Note: the PDK is modified. The flow below ran on IHP SG13G2 with a modified .lib file, in which the cells' delays, pin capacitances and power were randomly rescaled. The results are therefore not those of the original IHP SG13G2. The other PDK files (.lef, .gds, wire RC) are unchanged.

**src/rtl/ram_bus_arbiter.sv**
```systemverilog
// Round-robin arbiter that places Ibex instruction-fetch and LSU requests onto one RAM port.
// Responses come back one cycle after the grant. Out-of-range accesses are answered with a bus error.
module ram_bus_arbiter #(
    parameter int unsigned  Depth    = 128,
    parameter logic [31:0]  BaseAddr = 32'h0010_0000,
    localparam int unsigned Aw       = $clog2(Depth)
) (
    input  logic          clk_i,
    input  logic          rst_ni,

    input  logic          instr_req_i,
    input  logic [31:0]   instr_addr_i,
    output logic          instr_gnt_o,
    output logic          instr_rvalid_o,
    output logic [31:0]   instr_rdata_o,
    output logic          instr_err_o,

    input  logic          data_req_i,
    input  logic          data_we_i,
    input  logic [3:0]    data_be_i,
    input  logic [31:0]   data_addr_i,
    input  logic [31:0]   data_wdata_i,
    output logic          data_gnt_o,
    output logic          data_rvalid_o,
    output logic [31:0]   data_rdata_o,
    output logic          data_err_o,

    output logic          ram_req_o,
    output logic          ram_write_o,
    output logic [Aw-1:0] ram_addr_o,
    output logic [31:0]   ram_wdata_o,
    output logic [31:0]   ram_wmask_o,
    input  logic [31:0]   ram_rdata_i
);

    localparam logic [31:0] WinBytes = 32'(Depth * 4);

    typedef enum logic {SRC_INSTR, SRC_DATA} src_e;

    src_e        last_q;
    logic [31:0] sel_addr;
    logic [31:0] offset;
    logic        in_range;
    logic [31:0] be_mask;

    always_comb begin
        // On a conflict, the master that was not granted most recently wins.
        instr_gnt_o = instr_req_i & (~data_req_i | (last_q == SRC_DATA));
        data_gnt_o  = data_req_i & ~instr_gnt_o;

        sel_addr = instr_gnt_o ? instr_addr_i : data_addr_i;
        offset   = sel_addr - BaseAddr;
        in_range = offset < WinBytes;

        be_mask = '0;
        for (int unsigned i = 0; i < 4; i++) begin
            be_mask[8*i +: 8] = {8{data_be_i[i]}};
        end

        ram_req_o   = (instr_gnt_o | data_gnt_o) & in_range;
        ram_write_o = ram_req_o & data_gnt_o & data_we_i;
        ram_addr_o  = offset[Aw+1:2];
        ram_wdata_o = data_wdata_i;
        ram_wmask_o = ram_write_o ? be_mask : '0;
    end

    always_ff @(posedge clk_i or negedge rst_ni) begin
        if (!rst_ni) begin
            last_q         <= SRC_DATA;
            instr_rvalid_o <= 1'b0;
            instr_err_o    <= 1'b0;
            instr_rdata_o  <= '0;
            data_rvalid_o  <= 1'b0;
            data_err_o     <= 1'b0;
            data_rdata_o   <= '0;
        end else begin
            instr_rvalid_o <= instr_gnt_o;
            instr_err_o    <= instr_gnt_o & ~in_range;
            data_rvalid_o  <= data_gnt_o;
            data_err_o     <= data_gnt_o & ~in_range;

            // rdata holds between responses; writes and errors return zero.
            if (instr_gnt_o) begin
                instr_rdata_o <= in_range ? ram_rdata_i : '0;
            end
            if (data_gnt_o) begin
                data_rdata_o <= (in_range & ~data_we_i) ? ram_rdata_i : '0;
            end

            if (instr_gnt_o) begin
                last_q <= SRC_INSTR;
            end else if (data_gnt_o) begin
                last_q <= SRC_DATA;
            end
        end
    end

endmodule
```
**config.mk**
```make
export PLATFORM = ihp-sg13g2
export DESIGN_NAME = ram_bus_arbiter
export DESIGN_NICKNAME = d
export VERILOG_FILES = /design/src/rtl/ram_bus_arbiter.sv
export SDC_FILE = /design/constraint.sdc
export NUM_CORES = 1
export LEC_CHECK = 0
export ABC_AREA = 1
export BUFFER_PORTS_ARGS = -buffer_cell sg13g2_buf_2
export CAP_MARGIN = 40
export CORE_MARGIN = 20
export CORE_UTILIZATION = 44
export CTS_BUF_LIST = sg13g2_buf_8
export CTS_CLUSTER_DIAMETER = 50
export DETAILED_ROUTE_END_ITERATION = 8
export LIB_FILES = /design/modified/sg13g2_stdcell_typ_1p20V_25C.lib
export PLACE_DENSITY = 0.84
export SYNTH_ARGS = -nofsm -noshare
export SYNTH_HDL_FRONTEND = slang
export SYNTH_SLANG_ARGS = --single-unit
```
**constraint.sdc**
```tcl
create_clock -name clk_i -period 1 [get_ports clk_i]
set_input_delay 0.05 -clock clk_i [delete_from_list [all_inputs] [get_ports clk_i]]
set_output_delay 0.05 -clock clk_i [all_outputs]
set_load 0.01 [all_outputs]
```
**ihp-sg13g2_excerpts/config.mk**
```make
# Some lines of ihp-sg13g2/config.mk
# A value set with ?= is a default, which the design's own settings replace.
export DONT_USE_CELLS += \
sg13g2_lgcp_1 \
sg13g2_sighold \
sg13g2_slgcp_1 \
sg13g2_dfrbp_2
export IO_PLACER_V ?= Metal2
export IO_PLACER_H ?= Metal3
export CORE_MARGIN ?= 17.5
export PLACE_DENSITY ?= 0.65
export MIN_ROUTING_LAYER    ?= Metal2
export MAX_ROUTING_LAYER    ?= Metal5
```
**ihp-sg13g2_excerpts/tech.lef**
```lef
# Some lines of ihp-sg13g2/lef/sg13g2_tech.lef
LAYER Metal1
  TYPE ROUTING ;
  DIRECTION HORIZONTAL ;
  PITCH 0.42 ;
  WIDTH 0.16 ;
END Metal1
LAYER Metal2
  TYPE ROUTING ;
  DIRECTION VERTICAL ;
  PITCH 0.48 ;
  WIDTH 0.20 ;
END Metal2
LAYER Metal3
  TYPE ROUTING ;
  DIRECTION HORIZONTAL ;
  PITCH 0.42 ;
  WIDTH 0.20 ;
END Metal3
LAYER Metal4
  TYPE ROUTING ;
  DIRECTION VERTICAL ;
  PITCH 0.48 ;
  WIDTH 0.20 ;
END Metal4
LAYER Metal5
  TYPE ROUTING ;
  DIRECTION HORIZONTAL ;
  PITCH 0.42 ;
  WIDTH 0.20 ;
END Metal5
# Some lines of ihp-sg13g2/lef/sg13g2_stdcell.lef
SITE CoreSite
  CLASS CORE ;
  SIZE 0.48 BY 3.78 ;
END CoreSite
```
**ihp-sg13g2_excerpts/setRC.tcl**
```tcl
# Some lines of ihp-sg13g2/setRC.tcl
# Resistance in kohm and capacitance in pF, per um of wire. Final timing uses extracted values instead.
set_layer_rc -layer Metal2 -resistance 2.53519E-03 -capacitance 1.69121E-04
set_layer_rc -layer Metal3 -resistance 1.54329E-03 -capacitance 1.82832E-04
set_layer_rc -layer Metal4 -resistance 6.31424E-04 -capacitance 1.66454E-04
set_layer_rc -layer Metal5 -resistance 6.84051E-04 -capacitance 8.57431E-05
set_wire_rc -signal -resistance 2.07259E-03 -capacitance 1.73072E-04
set_wire_rc -clock -resistance 2.48603E-03 -capacitance 1.44812E-04
```
**ihp-sg13g2_excerpts/modified/cells.lib**
```liberty
/* modified .lib: these are not the original PDK's values */
/* An excerpt, not the whole library; the values are the modified ones that the flow read. Cells:
   for some kinds of gate, the type with the most instances after synthesis (run 1). It also covers
   part of the worst setup path after synthesis (run 1). Some of that path's arcs have their delay
   table, with only the index points near the path's slews and loads. The other tables are samples,
   cut to their first index points. Everything else is left out. */
/* /design/modified/sg13g2_stdcell_typ_1p20V_25C.lib (modified) */
library (sg13g2_stdcell_typ_1p20V_25C) {
  delay_model : table_lookup;
  capacitive_load_unit (1,pf);
  leakage_power_unit : "1pW";
  time_unit : "1ns";
  voltage_unit : "1V";
  nom_voltage : 1.2;
  power_lut_template (POWER_7x7ds1) {
    variable_1 : input_transition_time;
    variable_2 : total_output_net_capacitance;
  }
  lu_table_template (TIMING_DELAY_7x7ds1) {
    variable_1 : input_net_transition;
    variable_2 : total_output_net_capacitance;
  }
  power_lut_template (passive_POWER_7x1ds1) {
    variable_1 : input_transition_time;
  }
  cell (sg13g2_a21o_1) {
    area : 12.7008;
    cell_leakage_power : 215.283;
    pin (X) {
      direction : "output";
      function : "((A1*A2)+B1)";
      timing () {
        related_pin : "A1";
        timing_sense : positive_unate;
        timing_type : combinational;
        cell_rise (TIMING_DELAY_7x7ds1) {
          index_1 ("0.0186, 0.0966, 0.174");
          index_2 ("0.001, 0.0234");
          values ( \
            "0.0565381, 0.106022", \
            "0.0816501, 0.131221", \
            "0.0994469, 0.149804" \
          );
        }
      }
    }
    pin (A1) {
      direction : "input";
      capacitance : 0.00250017;
      rise_capacitance : 0.00249318;
      fall_capacitance : 0.00250717;
    }
    pin (A2) {
      direction : "input";
      capacitance : 0.00258275;
      rise_capacitance : 0.00262328;
      fall_capacitance : 0.00254222;
    }
    pin (B1) {
      direction : "input";
      capacitance : 0.0024211;
      rise_capacitance : 0.00248028;
      fall_capacitance : 0.00236193;
    }
  }
  cell (sg13g2_buf_1) {
    area : 7.2576;
    cell_leakage_power : 157.753;
    pin (X) {
      direction : "output";
      function : "A";
      timing () {
        related_pin : "A";
        timing_sense : positive_unate;
        timing_type : combinational;
        cell_rise (TIMING_DELAY_7x7ds1) {
          index_1 ("0.0966, 0.174");
          index_2 ("0.001, 0.0234, 0.039");
          values ( \
            "0.0829743, 0.149228, 0.192875", \
            "0.103788, 0.170779, 0.214343" \
          );
        }
      }
      internal_power () {
        related_pin : "A";
        rise_power (POWER_7x7ds1) {
          index_1 ("0.0186, 0.0966, 0.174");
          index_2 ("0.001, 0.0234, 0.039");
          values ( \
            "0.0089145, 0.0095541, 0.00953767", \
            "0.00849116, 0.00901541, 0.00913522", \
            "0.00855042, 0.00893501, 0.00894846" \
          );
        }
      }
    }
    pin (A) {
      direction : "input";
      capacitance : 0.00187861;
      rise_capacitance : 0.00190297;
      fall_capacitance : 0.00185426;
    }
  }
  cell (sg13g2_dfrbpq_1) {
    area : 48.9888;
    cell_leakage_power : 770.879;
    pin (Q) {
      direction : "output";
      function : "IQ";
      timing () {
        related_pin : "CLK";
        timing_sense : non_unate;
        timing_type : rising_edge;
        cell_rise (TIMING_DELAY_7x7ds1) {
          index_1 ("0.0186, 0.0966, 0.174");
          index_2 ("0.001, 0.0234");
          values ( \
            "0.15006, 0.212694", \
            "0.186128, 0.249314", \
            "0.21077, 0.27384" \
          );
        }
      }
    }
    pin (CLK) {
      direction : "input";
      capacitance : 0.00216035;
      rise_capacitance : 0.00231609;
      fall_capacitance : 0.00197865;
      internal_power () {
        rise_power (passive_POWER_7x1ds1) {
          index_1 ("0.0186, 0.0966");
          values ( \
            "0.0169016, 0.0163106" \
          );
        }
      }
    }
    pin (D) {
      direction : "input";
      capacitance : 0.0011073;
      rise_capacitance : 0.00109943;
      fall_capacitance : 0.00111518;
    }
    pin (RESET_B) {
      direction : "input";
      capacitance : 0.00396759;
      rise_capacitance : 0.00397534;
      fall_capacitance : 0.00396114;
    }
    ff (IQ,IQN) {
      clear : "RESET_B'";
      clocked_on : "CLK";
      next_state : "D";
    }
  }
  cell (sg13g2_inv_1) {
    area : 5.4432;
    cell_leakage_power : 144.277;
    pin (Y) {
      direction : "output";
      function : "!(A)";
    }
    pin (A) {
      direction : "input";
      capacitance : 0.00209324;
      rise_capacitance : 0.00213102;
      fall_capacitance : 0.00205547;
    }
  }
  cell (sg13g2_inv_4) {
    area : 10.8864;
    pin (Y) {
      direction : "output";
      function : "!(A)";
      timing () {
        related_pin : "A";
        timing_sense : negative_unate;
        timing_type : combinational;
        cell_fall (TIMING_DELAY_7x7ds1) {
          index_1 ("0.0186, 0.0966, 0.174");
          index_2 ("0.001, 0.0936");
          values ( \
            "0.0159393, 0.070672", \
            "0.0313407, 0.115323", \
            "0.0391352, 0.148594" \
          );
        }
      }
    }
    pin (A) {
      direction : "input";
      capacitance : 0.0081914;
      rise_capacitance : 0.00833828;
      fall_capacitance : 0.00804445;
    }
  }
  cell (sg13g2_mux2_1) {
    area : 18.144;
    cell_leakage_power : 305.46;
    pin (X) {
      direction : "output";
      function : "(!S*A0)+(S*A1)";
      timing () {
        related_pin : "A0";
        timing_sense : positive_unate;
        timing_type : combinational;
        cell_rise (TIMING_DELAY_7x7ds1) {
          index_1 ("0.0186, 0.0966");
          index_2 ("0.001, 0.0234");
          values ( \
            "0.0707639, 0.134018", \
            "0.102573, 0.166126" \
          );
        }
      }
    }
    pin (A0) {
      direction : "input";
      capacitance : 0.00183516;
      rise_capacitance : 0.00186319;
      fall_capacitance : 0.00180713;
    }
    pin (A1) {
      direction : "input";
      capacitance : 0.00190384;
      rise_capacitance : 0.00193175;
      fall_capacitance : 0.00187593;
    }
    pin (S) {
      direction : "input";
      capacitance : 0.0033332;
      rise_capacitance : 0.00336375;
      fall_capacitance : 0.00330266;
    }
  }
  cell (sg13g2_nand2_1) {
    area : 7.2576;
    cell_leakage_power : 125.931;
    pin (Y) {
      direction : "output";
      function : "!(A*B)";
      timing () {
        related_pin : "A";
        timing_sense : negative_unate;
        timing_type : combinational;
        cell_fall (TIMING_DELAY_7x7ds1) {
          index_1 ("0.0186, 0.0966");
          index_2 ("0.001, 0.0234");
          values ( \
            "0.020803, 0.085658", \
            "0.0365225, 0.114263" \
          );
        }
      }
      internal_power () {
        related_pin : "B";
        rise_power (POWER_7x7ds1) {
          index_1 ("0.0186, 0.0966, 0.174");
          index_2 ("0.001, 0.0234, 0.039");
          values ( \
            "0.00266623, 0.00286789, 0.00283415", \
            "0.00245771, 0.00268182, 0.00268893", \
            "0.00261673, 0.00259753, 0.00264826" \
          );
        }
      }
    }
    pin (A) {
      direction : "input";
      capacitance : 0.00210673;
      rise_capacitance : 0.00213718;
      fall_capacitance : 0.00207628;
    }
    pin (B) {
      direction : "input";
      capacitance : 0.00217403;
      rise_capacitance : 0.0022601;
      fall_capacitance : 0.00208795;
    }
  }
  cell (sg13g2_nand2_2) {
    area : 10.8864;
    pin (Y) {
      direction : "output";
      function : "!(A*B)";
      timing () {
        related_pin : "B";
        timing_sense : negative_unate;
        timing_type : combinational;
        cell_rise (TIMING_DELAY_7x7ds1) {
          index_1 ("0.0186, 0.0966, 0.174");
          index_2 ("0.001, 0.0468");
          values ( \
            "0.0169828, 0.062324", \
            "0.0336532, 0.0921178", \
            "0.0422276, 0.115952" \
          );
        }
      }
    }
    pin (A) {
      direction : "input";
      capacitance : 0.00408188;
      rise_capacitance : 0.00414948;
      fall_capacitance : 0.00401429;
    }
    pin (B) {
      direction : "input";
      capacitance : 0.00417058;
      rise_capacitance : 0.00434519;
      fall_capacitance : 0.00399598;
    }
  }
  cell (sg13g2_nor2_1) {
    area : 7.2576;
    cell_leakage_power : 136.824;
    pin (Y) {
      direction : "output";
      function : "!(A+B)";
    }
    pin (A) {
      direction : "input";
      capacitance : 0.00282783;
      rise_capacitance : 0.00280133;
      fall_capacitance : 0.00285434;
    }
    pin (B) {
      direction : "input";
      capacitance : 0.00271473;
      rise_capacitance : 0.00278328;
      fall_capacitance : 0.00264617;
    }
  }
  cell (sg13g2_nor3_2) {
    area : 16.3296;
    pin (Y) {
      direction : "output";
      function : "!(A+B+C)";
      timing () {
        related_pin : "B";
        timing_sense : negative_unate;
        timing_type : combinational;
        cell_rise (TIMING_DELAY_7x7ds1) {
          index_1 ("0.0186, 0.0966, 0.174");
          index_2 ("0.001, 0.0468, 0.078");
          values ( \
            "0.052405, 0.21821, 0.329382", \
            "0.0722873, 0.241775, 0.353387", \
            "0.0840821, 0.262987, 0.374811" \
          );
        }
      }
    }
    pin (A) {
      direction : "input";
      capacitance : 0.00535651;
      rise_capacitance : 0.00529534;
      fall_capacitance : 0.00541769;
    }
    pin (B) {
      direction : "input";
      capacitance : 0.00534917;
      rise_capacitance : 0.00534764;
      fall_capacitance : 0.0053507;
    }
    pin (C) {
      direction : "input";
      capacitance : 0.00518182;
      rise_capacitance : 0.00534113;
      fall_capacitance : 0.0050225;
    }
  }
}
```
# results with the modified .lib
== Word level (Yosys, flattened, before mapping) ==
Index checks and enable logic that the tools add are counted.

* Word-level logic and storage cells: 30
* Bits of input ports: 137
* Output and inout port bits: 143
* Register bits: 69

* Magnitude comparators: 1
* Bitwise logic cells: 14
* Add/subtract/negate cells: 1
* Multiplexer cells: 6
* Reduce and logical (&&, ||, !) cells: 1

{| class="wikitable"
|+ Operators by type and width
! cell !! count
|-
| $mux 32 || 4
|-
| $lt 32x10->1 const B || 1
|-
| $sub 32x21->32 const B || 1
|-
| $and 1x1->1 || 8
|-
| $not 1->1 || 4
|-
| $mux 1 || 2
|-
| $or 1x1->1 || 2
|-
| $reduce_bool 2->1 || 1
|}

== Longest topological paths before layout ==
Gate-level depths: netlist (run 1).

* Depth in word-level cells: 10
* Depth in mapped cells: 11
* Mapped depth without buffers: 9

== Worst setup path after synthesis (run 1) ==
Ideal clock, no wire load.

* Kind: register -> output
* Start point: reg last_q
* End point: out ram_wmask_o[10]
* Path buffers: 3
* Arrival time: 0.829 ns
* Slack: 0.121 ns
* Stages on the path, launching flop included: 12
* Required time: 0.950 ns
* Path through: dfrbpq_1 -> nand2_1 -> nand2_1 -> buf_8 -> inv_4 -> nor3_2 -> nand2_1 -> nand2_2 -> buf_8 -> nand2b_2 -> nor2b_1 -> buf_1

* Word-level cells in the longest chain between the ends: 9
* Elaborated cells between the ends (all ways): 12
* Classes of those cells: add/sub (1); order compare (1); mux (2); bitwise (8)

{| class="wikitable"
|+ Ends and longest elaborated chain
! element !! line !! text
|-
| start: declaration || 40 || <nowiki>src_e last_q;</nowiki>
|-
| start signal: assignment || 69 || <nowiki>last_q <= SRC_DATA;</nowiki>
|-
| start signal: assignment || 91 || <nowiki>last_q <= SRC_INSTR;</nowiki>
|-
| start signal: assignment || 93 || <nowiki>last_q <= SRC_DATA;</nowiki>
|-
| $or 1x1->1 (*) || 48 || <nowiki>instr_gnt_o = instr_req_i & (~data_req_i | (last_q == SRC_DATA));</nowiki>
|-
| $and 1x1->1 (*) || 48 ||
|-
| $mux 32 or $not 1->1 (tied branches) || 51, 49 ||
|-
| $sub 32x21->32 or $and 1x1->1 (tied branches) || 52, 49 ||
|-
| $lt 32x10->1 or $or 1x1->1 (tied branches) || 53, 60 ||
|-
| $and 1x1->1 || 60 || <nowiki>ram_req_o = (instr_gnt_o | data_gnt_o) & in_range;</nowiki>
|-
| $and 1x1->1 (*) (2 in series) || 61 || <nowiki>ram_write_o = ram_req_o & data_gnt_o & data_we_i;</nowiki>
|-
| $mux 32 (*) || 64 || <nowiki>ram_wmask_o = ram_write_o ? be_mask : '0;</nowiki>
|-
| end: declaration || 32 || <nowiki>output logic [31:0] ram_wmask_o,</nowiki>
|}

Every way passes the cells marked *; elsewhere a longest branch is shown, timed or not.

== Worst setup path in the final report (run 1) ==
* Start point: reg last_q
* End point: out ram_wmask_o[19]

The elaborated chain is that of the path after synthesis.

== Use of the excerpt's cells after synthesis (run 1) ==
{| class="wikitable"
|+ Instances and area
! cell type !! count !! total area (um^2)
|-
| nand2_1 || 140 || 1,016.1
|-
| buf_1 || 70 || 508.0
|-
| dfrbpq_1 || 69 || 3,380.2
|-
| inv_1 || 20 || 108.9
|-
| nor2_1 || 17 || 123.4
|-
| mux2_1 || 7 || 127.0
|-
| nand2_2 || 2 || 21.8
|-
| nor3_2 || 1 || 16.3
|-
| a21o_1 || 1 || 12.7
|-
| inv_4 || 1 || 10.9
|-
| types not in the excerpt (10) || 102 || 1,007.0
|-
| total || 430 || 6,332.3
|}

== Slew, load and delay along the worst setup path after synthesis (run 1) ==
Ideal clock, no wire load.

* Kind: register -> output
* Clock arrival at the launching flip-flop: 0.0000 ns

{| class="wikitable"
|+ Arc by arc
! cell type !! pins !! edge in and out !! input slew (ns) !! fanout !! load (pF) !! arc delay (ns)
|-
| dfrbpq_1 || CLK->Q || rise->rise || 0.0000 || 2 || 0.0046 || 0.1516
|-
| nand2_1 || A->Y || rise->fall || 0.0298 || 1 || 0.0021 || 0.0263
|-
| nand2_1 || A->Y || fall->rise || 0.0186 || 1 || 0.0072 || 0.0280
|-
| buf_8 || A->X || rise->rise || 0.0269 || 7 || 0.0229 || 0.0685
|-
| inv_4 || A->Y || rise->fall || 0.0253 || 8 || 0.0193 || 0.0285
|-
| nor3_2 || B->Y || fall->rise || 0.0215 || 1 || 0.0023 || 0.0577
|-
| nand2_1 || B->Y || rise->fall || 0.0428 || 2 || 0.0068 || 0.0467
|-
| nand2_2 || B->Y || fall->rise || 0.0360 || 4 || 0.0139 || 0.0342
|-
| buf_8 || A->X || rise->rise || 0.0305 || 10 || 0.0386 || 0.0764
|-
| nand2b_2 || B->Y || rise->fall || 0.0330 || 5 || 0.0127 || 0.0402
|-
| nor2b_1 || A->Y || fall->rise || 0.0364 || 8 || 0.0233 || 0.1423
|-
| buf_1 || A->X || rise->rise || 0.1681 || 1 || 0.0100 || 0.1291
|}

* Arrival time: 0.8294 ns
* Required time: 0.9500 ns
* Slack: 0.1206 ns

# results with the modified .lib
==> results.md, run 1 <==
- Status: complete, but fails checks
- Violated checks: max-fanout violations
- Core box area: 14010 sq um
- Die Wd: 160.0 um
- Share of layout cells above drive strength 1: 38.38%
- RSZ-0062 raised after global routing: true
- Crit start category: flip-flop
- Final Wtd Congestion: between 0.5 and 0.6
- Number of cell rows: 31
- Fin crit share: roughly 100%
- Main flop type after synthesis: dfrbpq_1
- Fin crit period: 0.9963 ns
- Clock buffer count from CTS: 17
- VDD IR max: 15.55 mV
- DR pass1 iterations: 6
- Die ar.: 25590 sq um
- Number of synthesized register bits: between 60 and 70
- Max FO, Critical Path: 8
- FILL cells: 678
- CTS tree: built
- Global-route usage over all layers: 9.828%
- Drt drc: 0
- Slew Limit Fails: 0
- H-tree levels: 4
- Most common cell after layout, fill and taps aside: buf_2
- Initial antenna violation count: 0
- Buffers on Ports: 211
- Chip height: 160.0 um
- Largest net degree at the start of global routing: 17
- Vias in the first global route: 3649
- Layout Nets: 808
- First-pass GRT wire length: 27.78 mm
- WL per Instance: 27.89 um
- GRT Residual Overflow: 0
- Leak pwr: between 0.7 and 0.8 uW
- Fmax achieved: 1004 MHz
- Final Skew: 0.004735 ns
- Clk slew on worst S/H paths: 0.03 ns
- Crit path capture type: output pin
- Antenna Violating Nets Remaining: 0
- WP data required: 0.95 ns
- Fin. Hold Viols: 0
- Pwr Total: approximately 9000 uW
- Via count: 3547
- Max-capacitance violation count: 0
- DRT Wirelength: 18.96 mm
- Syn Inst Count: 430
- Setup CP Type: reg -> out
- Synth warnings: 1
- Initial DRC count: approximately 240
- Final WS setup: 0.003687 ns
- Type of the most critical hold path: in -> reg
- Synth unique cells: 20
- Drt via density: 5.216
- Post-route core utilization: 65.16%
- Worst-case clock buffer depth: 2
- Slew headroom: 93.12%
- DP Worst Slack: -0.002480 ns
- WP data arrival: 0.95 ns
- Post-synth net total: 567
- DP HPWL: roughly 15 mm
- Leading cell types in the layout, fill and taps excluded: buf_2 (222), nand2_1 (137), dfrbpq_1 (69)
- Final setup viols: 0
- Final Cell Area: 9126 sq um
- Post-DP Area: 7943 sq um
- # clock sinks: 69
- Taps Inserted: 0
- Synthesized area per cell: between 10 and 15 sq um
- Top-Level Pins: 280
- Initial Util: a little under half
- Worst Tran Pin Value: 0.1726 ns
- # diodes: 0
- Clk Latency, worst-skew pair: approximately 0.21 ns
- Cell Area, Synth: 6332 sq um
- Root Driver: buf_8
- Pins over their fanout limit: 1
- Seq/Total Area, Yosys: 53.38%
- Area Growth Syn to Fin: 44.13%
- P per Cell Area: 983.8 nW/um^2
[where the power goes]
| group | total [uW] | switching [uW] | internal, uW |
|---|---|---|---|
| clock network | 2630 | 671 | 1960 |
| logic | 612 | 198 | 414 |
| registers | 5740 | 2.94 | 5740 |
[per-layer routing]
layer / up-vias / track usage, % / wire length [um]
Metal5: - / 0 / 15
Metal3: 100 / 13.70 / 7278
Metal4: 3 / 0.1235 / 517
Metal2: 1610 / 27.14 / 11150
Metal1: 1834 / - / -
[logic make-up after synthesis]
kind of cell,count (synthesis),share of synthesized area (%)
AOI/OAI and AO/OA,2,0.3438
muxes,7,2.006
buffers and inverters,104,12.87
DFF,69,53.38
and+or+nand+nor,248,31.40
[worst max-delay path, stage by stage, from the launching register on]
cell      delay (ns)
dfrbpq_1        0.16
nand2_1         0.02
nand2_2         0.07
nor3_2          0.09
nand2_2         0.04
nand2_2         0.04
nand2b_2        0.07
nor2b_2         0.12
buf_2           0.12
[flip-flops by register name, indices dropped and copies added (netlist names)]
name            flops
instr_rvalid_o      1
instr_err_o         1
data_err_o          1
instr_rdata_o      32
last_q              1
data_rdata_o       32
data_rvalid_o       1
[per-stage QoR]
stage          instances   TNS [ns]  hold WS, ns
2_1_floorplan        430          0       0.1232
3_3_place_gp         610          0       0.1000
3_5_place_dp         610  -0.002480       0.1000
4_1_cts              676          0     0.008947
5_1_grt              680     -1.868     0.006662
6_report             680          0      0.01407
[synth_stat cells, types with 4 or more instances]
library cell  instances  share of area, %
nand2b_1             16               2.3
buf_2                 6              0.86
buf_8                 5               1.9
nor2b_1               4              0.57
buf_1                70               8.0
nand2_1             140                16
dfrbpq_1             69                53
mux2_1                7               2.0
nand3_1              64               9.2
nor2_1               17               1.9
inv_1                20               1.7
[worst paths after layout]
kind / endpoint / start / slack, ns / cells after the start
min in group asynchronous: data_rdata_o[9] / rst_ni / 0.06 / 1
worst max register to register: instr_rdata_o[26] / last_q / 0.07 / 10
worst min-delay path: data_rvalid_o / data_req_i / 0.01 / 3
worst min register to register: data_rdata_o[3] / data_rdata_o[3] / 0.25 / 2
worst max-delay path: ram_wmask_o[19] / last_q / 0.004 / 8
max in group asynchronous: instr_rdata_o[19] / rst_ni / 0.50 / 3
[cell type report]
type                            count  area (sq um)  area share [%]
Clock buffer                       17         401.0           4.394
Clock inverter                     11         59.88          0.6561
Inverter                           23         143.3           1.571
Multi-Input combinational cell    257          2170           23.78
Sequential cell                    69          3380           37.04
Timing Repair Buffer              303          2972           32.56
[repair_timing]
item                                    4_1_cts  5_1_grt
setup buffers                                 6        5
gates resized for setup                       9       15
hold endpoints to repair                     60        0
pin swaps                                     1        0
endpoints found under the setup margin       36       77
hold buffers                                 32        0
Note: power is estimated with default switching activity, not from simulation.
==> run 2, diff against run 1 <==
Settings changed: RECOVER_POWER from default to 100, SLEW_MARGIN from default to 20.
# results with the modified .lib
==> run 2 against run 1 <==
The flow still finishes with violations (max-fanout violations). Setup slack worse by 0.0013 ns. Sequential share of layout area hardly changed. Worst hold slack worse by 0.0012 ns. Clock skew hardly changed. Sequential cell count stayed put.
==> results.md, run 2 (synthesis gave the netlist of run 1 again) <==
- Leak pwr: 0.7261 uW (about the same)
- Hold_sp: data_req_i
- Type of the most critical hold path: in -> reg
- Antenna Violating Nets Remaining: 0 (unchanged)
- WP data required: 0.95 ns (about the same)
- Comb power frac: 6.8% (about the same)
- Drt via density: 5.229 (+0.25%)
- Worst-case clock buffer depth: 2 (unchanged)
- DR pass1 iterations: 4 (-2)
- DP HPWL: 14.62 mm (unchanged)
- Via count: 3556 (+0.25%)
- Max FO, Critical Path: 8 (unchanged)
- Final Wtd Congestion: 0.5998 (unchanged)
- VDD IR max: 15.56 mV (about the same)
- Violated checks: max-fanout violations
- GRT Metal2 Usage: 27.14% (unchanged)
- Slew headroom: 92.73% (-0.39 points)
- Root Driver: buf_8
- Crit path capture type: output pin
- Initial DRC count: 240 (-1.2%)
- P per Cell Area: 985.1 nW/um^2 (+0.13%)
- Part of the power in registers: 63.9% (about the same)
- Multi-input logic area: 2170 sq um (unchanged)
- Worst r2r src: last_q
- Setup CP Type: reg -> out
- RSZ-0062 raised after global routing: true
- Leading cell types in the layout, fill and taps excluded: buf_2 (218), nand2_1 (137), dfrbpq_1 (69)
- # clock sinks: 69 (unchanged)
- Fin. Hold Viols: 0 (unchanged)
- FILL cells: 681 (+0.44%)
- Wire length on Metal4: 441 um (-15%)
- GR Metal4 Demand/Resource: 0.1235% (unchanged)
- H-tree levels: 4 (unchanged)
- CP startpoint: last_q
- Clk slew on worst S/H paths: 0.03 ns (about the same)
- Slew Limit Fails: 0 (unchanged)
- Switch Pwr: 879.2 uW (+0.87%)
- Most Crowded Layer GR: Metal2
- Non-Filler Instances: 680 (unchanged)
- WL Metal3: 7.296 mm (+0.25%)
- Fin crit share: 99.76% (+0.13 points)
- CTS tree: built
- Initial Util: 45.21% (unchanged)
- Number of cell rows: 31 (unchanged)
- WL per Instance: 27.90 um (about the same)
- # diodes: 0 (unchanged)
- First-pass GRT wire length: 27.78 mm (unchanged)
- Metal3 global-route usage: 13.70% (unchanged)
- Dpl cells: 610 (unchanged)
- Vias in the first global route: 3649 (unchanged)
- Total routed wire length on the Metal2 layer: 11.24 mm (+0.74%)
- Fmax achieved: 1002 MHz (-0.13%)
- Chip height: 160.0 um (unchanged)
- Drt drc: 0 (unchanged)
- Final setup viols: 0 (unchanged)
- Post-route core utilization: 65.11% (about the same)
- Clock buffer count from CTS: 17 (unchanged)
- Die Wd: 160.0 um (unchanged)
- Most common cell after layout, fill and taps aside: buf_2
- Initial antenna violation count: 0 (unchanged)
- Die ar.: 25590 sq um (unchanged)
- Area Growth Syn to Fin: 44.01% (about the same)
- Net Sw Frac: 9.786% (+0.079 points)
- Clock network fraction of design power: 29.3% (about the same)
- Crit start category: flip-flop
- Clk Latency, worst-skew pair: 0.21 ns (about the same)
- GRT Residual Overflow: 0 (unchanged)
- Fin crit period: 0.9976 ns (+0.001259 ns)
- Max-capacitance violation count: 0 (unchanged)
- Pins over their fanout limit: 1 (unchanged)
- Pwr Total: 8983 uW (about the same)
- Top-Level Pins: 280 (unchanged)
- Global-route usage over all layers: 9.828% (unchanged)
- WP data arrival: 0.95 ns (about the same)
- DRT Wirelength: 18.97 mm (about the same)
- Taps Inserted: 0 (unchanged)
- Share of layout cells above drive strength 1: 37.79% (-0.59 points)
- Largest net degree at the start of global routing: 17 (unchanged)
- Final Skew: 0.004369 ns (-0.0003663 ns)
- Worst Tran Pin Value: 0.1823 ns (+0.009771 ns)
- P_int: 8104 uW (about the same)
- Core box area: 14010 sq um (unchanged)
- Buffers on Ports: 211 (unchanged)
- Sequential Area: 3380 sq um (unchanged)
- Layout Nets: 808 (unchanged)
- Status: complete, but fails checks
- Top flop regs: data_rdata_o x32, instr_rdata_o x32
-- run 2: metal layers --
metal,part of all wire [%],vias up
Metal1,-,1834
Metal5,0,-
Metal2,59,1617
Metal3,38,105
Metal4,2.3,0
-- run 2: metrics by stage --
stage | hold WS [ns] | TNS, ns | worst slack (ns) | cell area [sq um]
2_1_floorplan | 0.1232 | 0 | 0.1206 | 6332
4_1_cts | 0.008947 | 0 | 0.001418 | 9014
3_5_place_dp | 0.1000 | -0.002480 | -0.002480 | 7943
6_report | 0.01292 | 0 | 0.002428 | 9119
5_1_grt | 0.006662 | -1.868 | -0.08286 | 9119
3_3_place_gp | 0.1000 | 0 | 0.06081 | 7943
-- run 2: worst paths after layout --
check,cells past startpoint,slack (ns),end
max in group asynchronous,3,0.41,instr_rdata_o[23]
min reg2reg,2,0.25,data_rdata_o[18]
min in group asynchronous,1,0.12,data_rdata_o[9]
max reg2reg,10,0.06,instr_rdata_o[26]
min,3,0.01,data_rvalid_o
max,8,0.002,ram_wmask_o[19]
-- run 2: critical path, cell delays in order, from the launching register on --
cell	delay [ns]
dfrbpq_1	0.16
nand2_1	0.02
nand2_2	0.07
nor3_2	0.09
nand2_2	0.04
nand2_2	0.04
nand2b_2	0.07
nor2b_2	0.12
buf_2	0.12
-- run 2: power by group through the flow --
stage                     sequential (uW)  clock [uW]  combinational (uW)
final                                5740        2630                 611
after global routing                 5730        2770                 650
after CTS                            5740        2650                 594
after detailed placement             5790           0                 465
after global placement               5790           0                 452
after floorplan                      5790           0                 194
-- run 2: layout make-up --
| cell class | instances | area share [%] |
|---|---|---|
| inverters | 23 | 1.572 |
| clock buffers | 17 | 4.397 |
| multi-input cells | 257 | 23.80 |
| flip-flops and latches | 69 | 37.07 |
| repair buffers | 303 | 32.51 |
| clock inverters | 11 | 0.6566 |
-- run 2: timing repair --
item,4_1_cts,5_1_grt
pin swaps,1,0
setup buffers,6,5
hold buffers,32,0
endpoints found under the hold margin,60,0
gates resized for setup,9,15
setup endpoints to repair,36,77
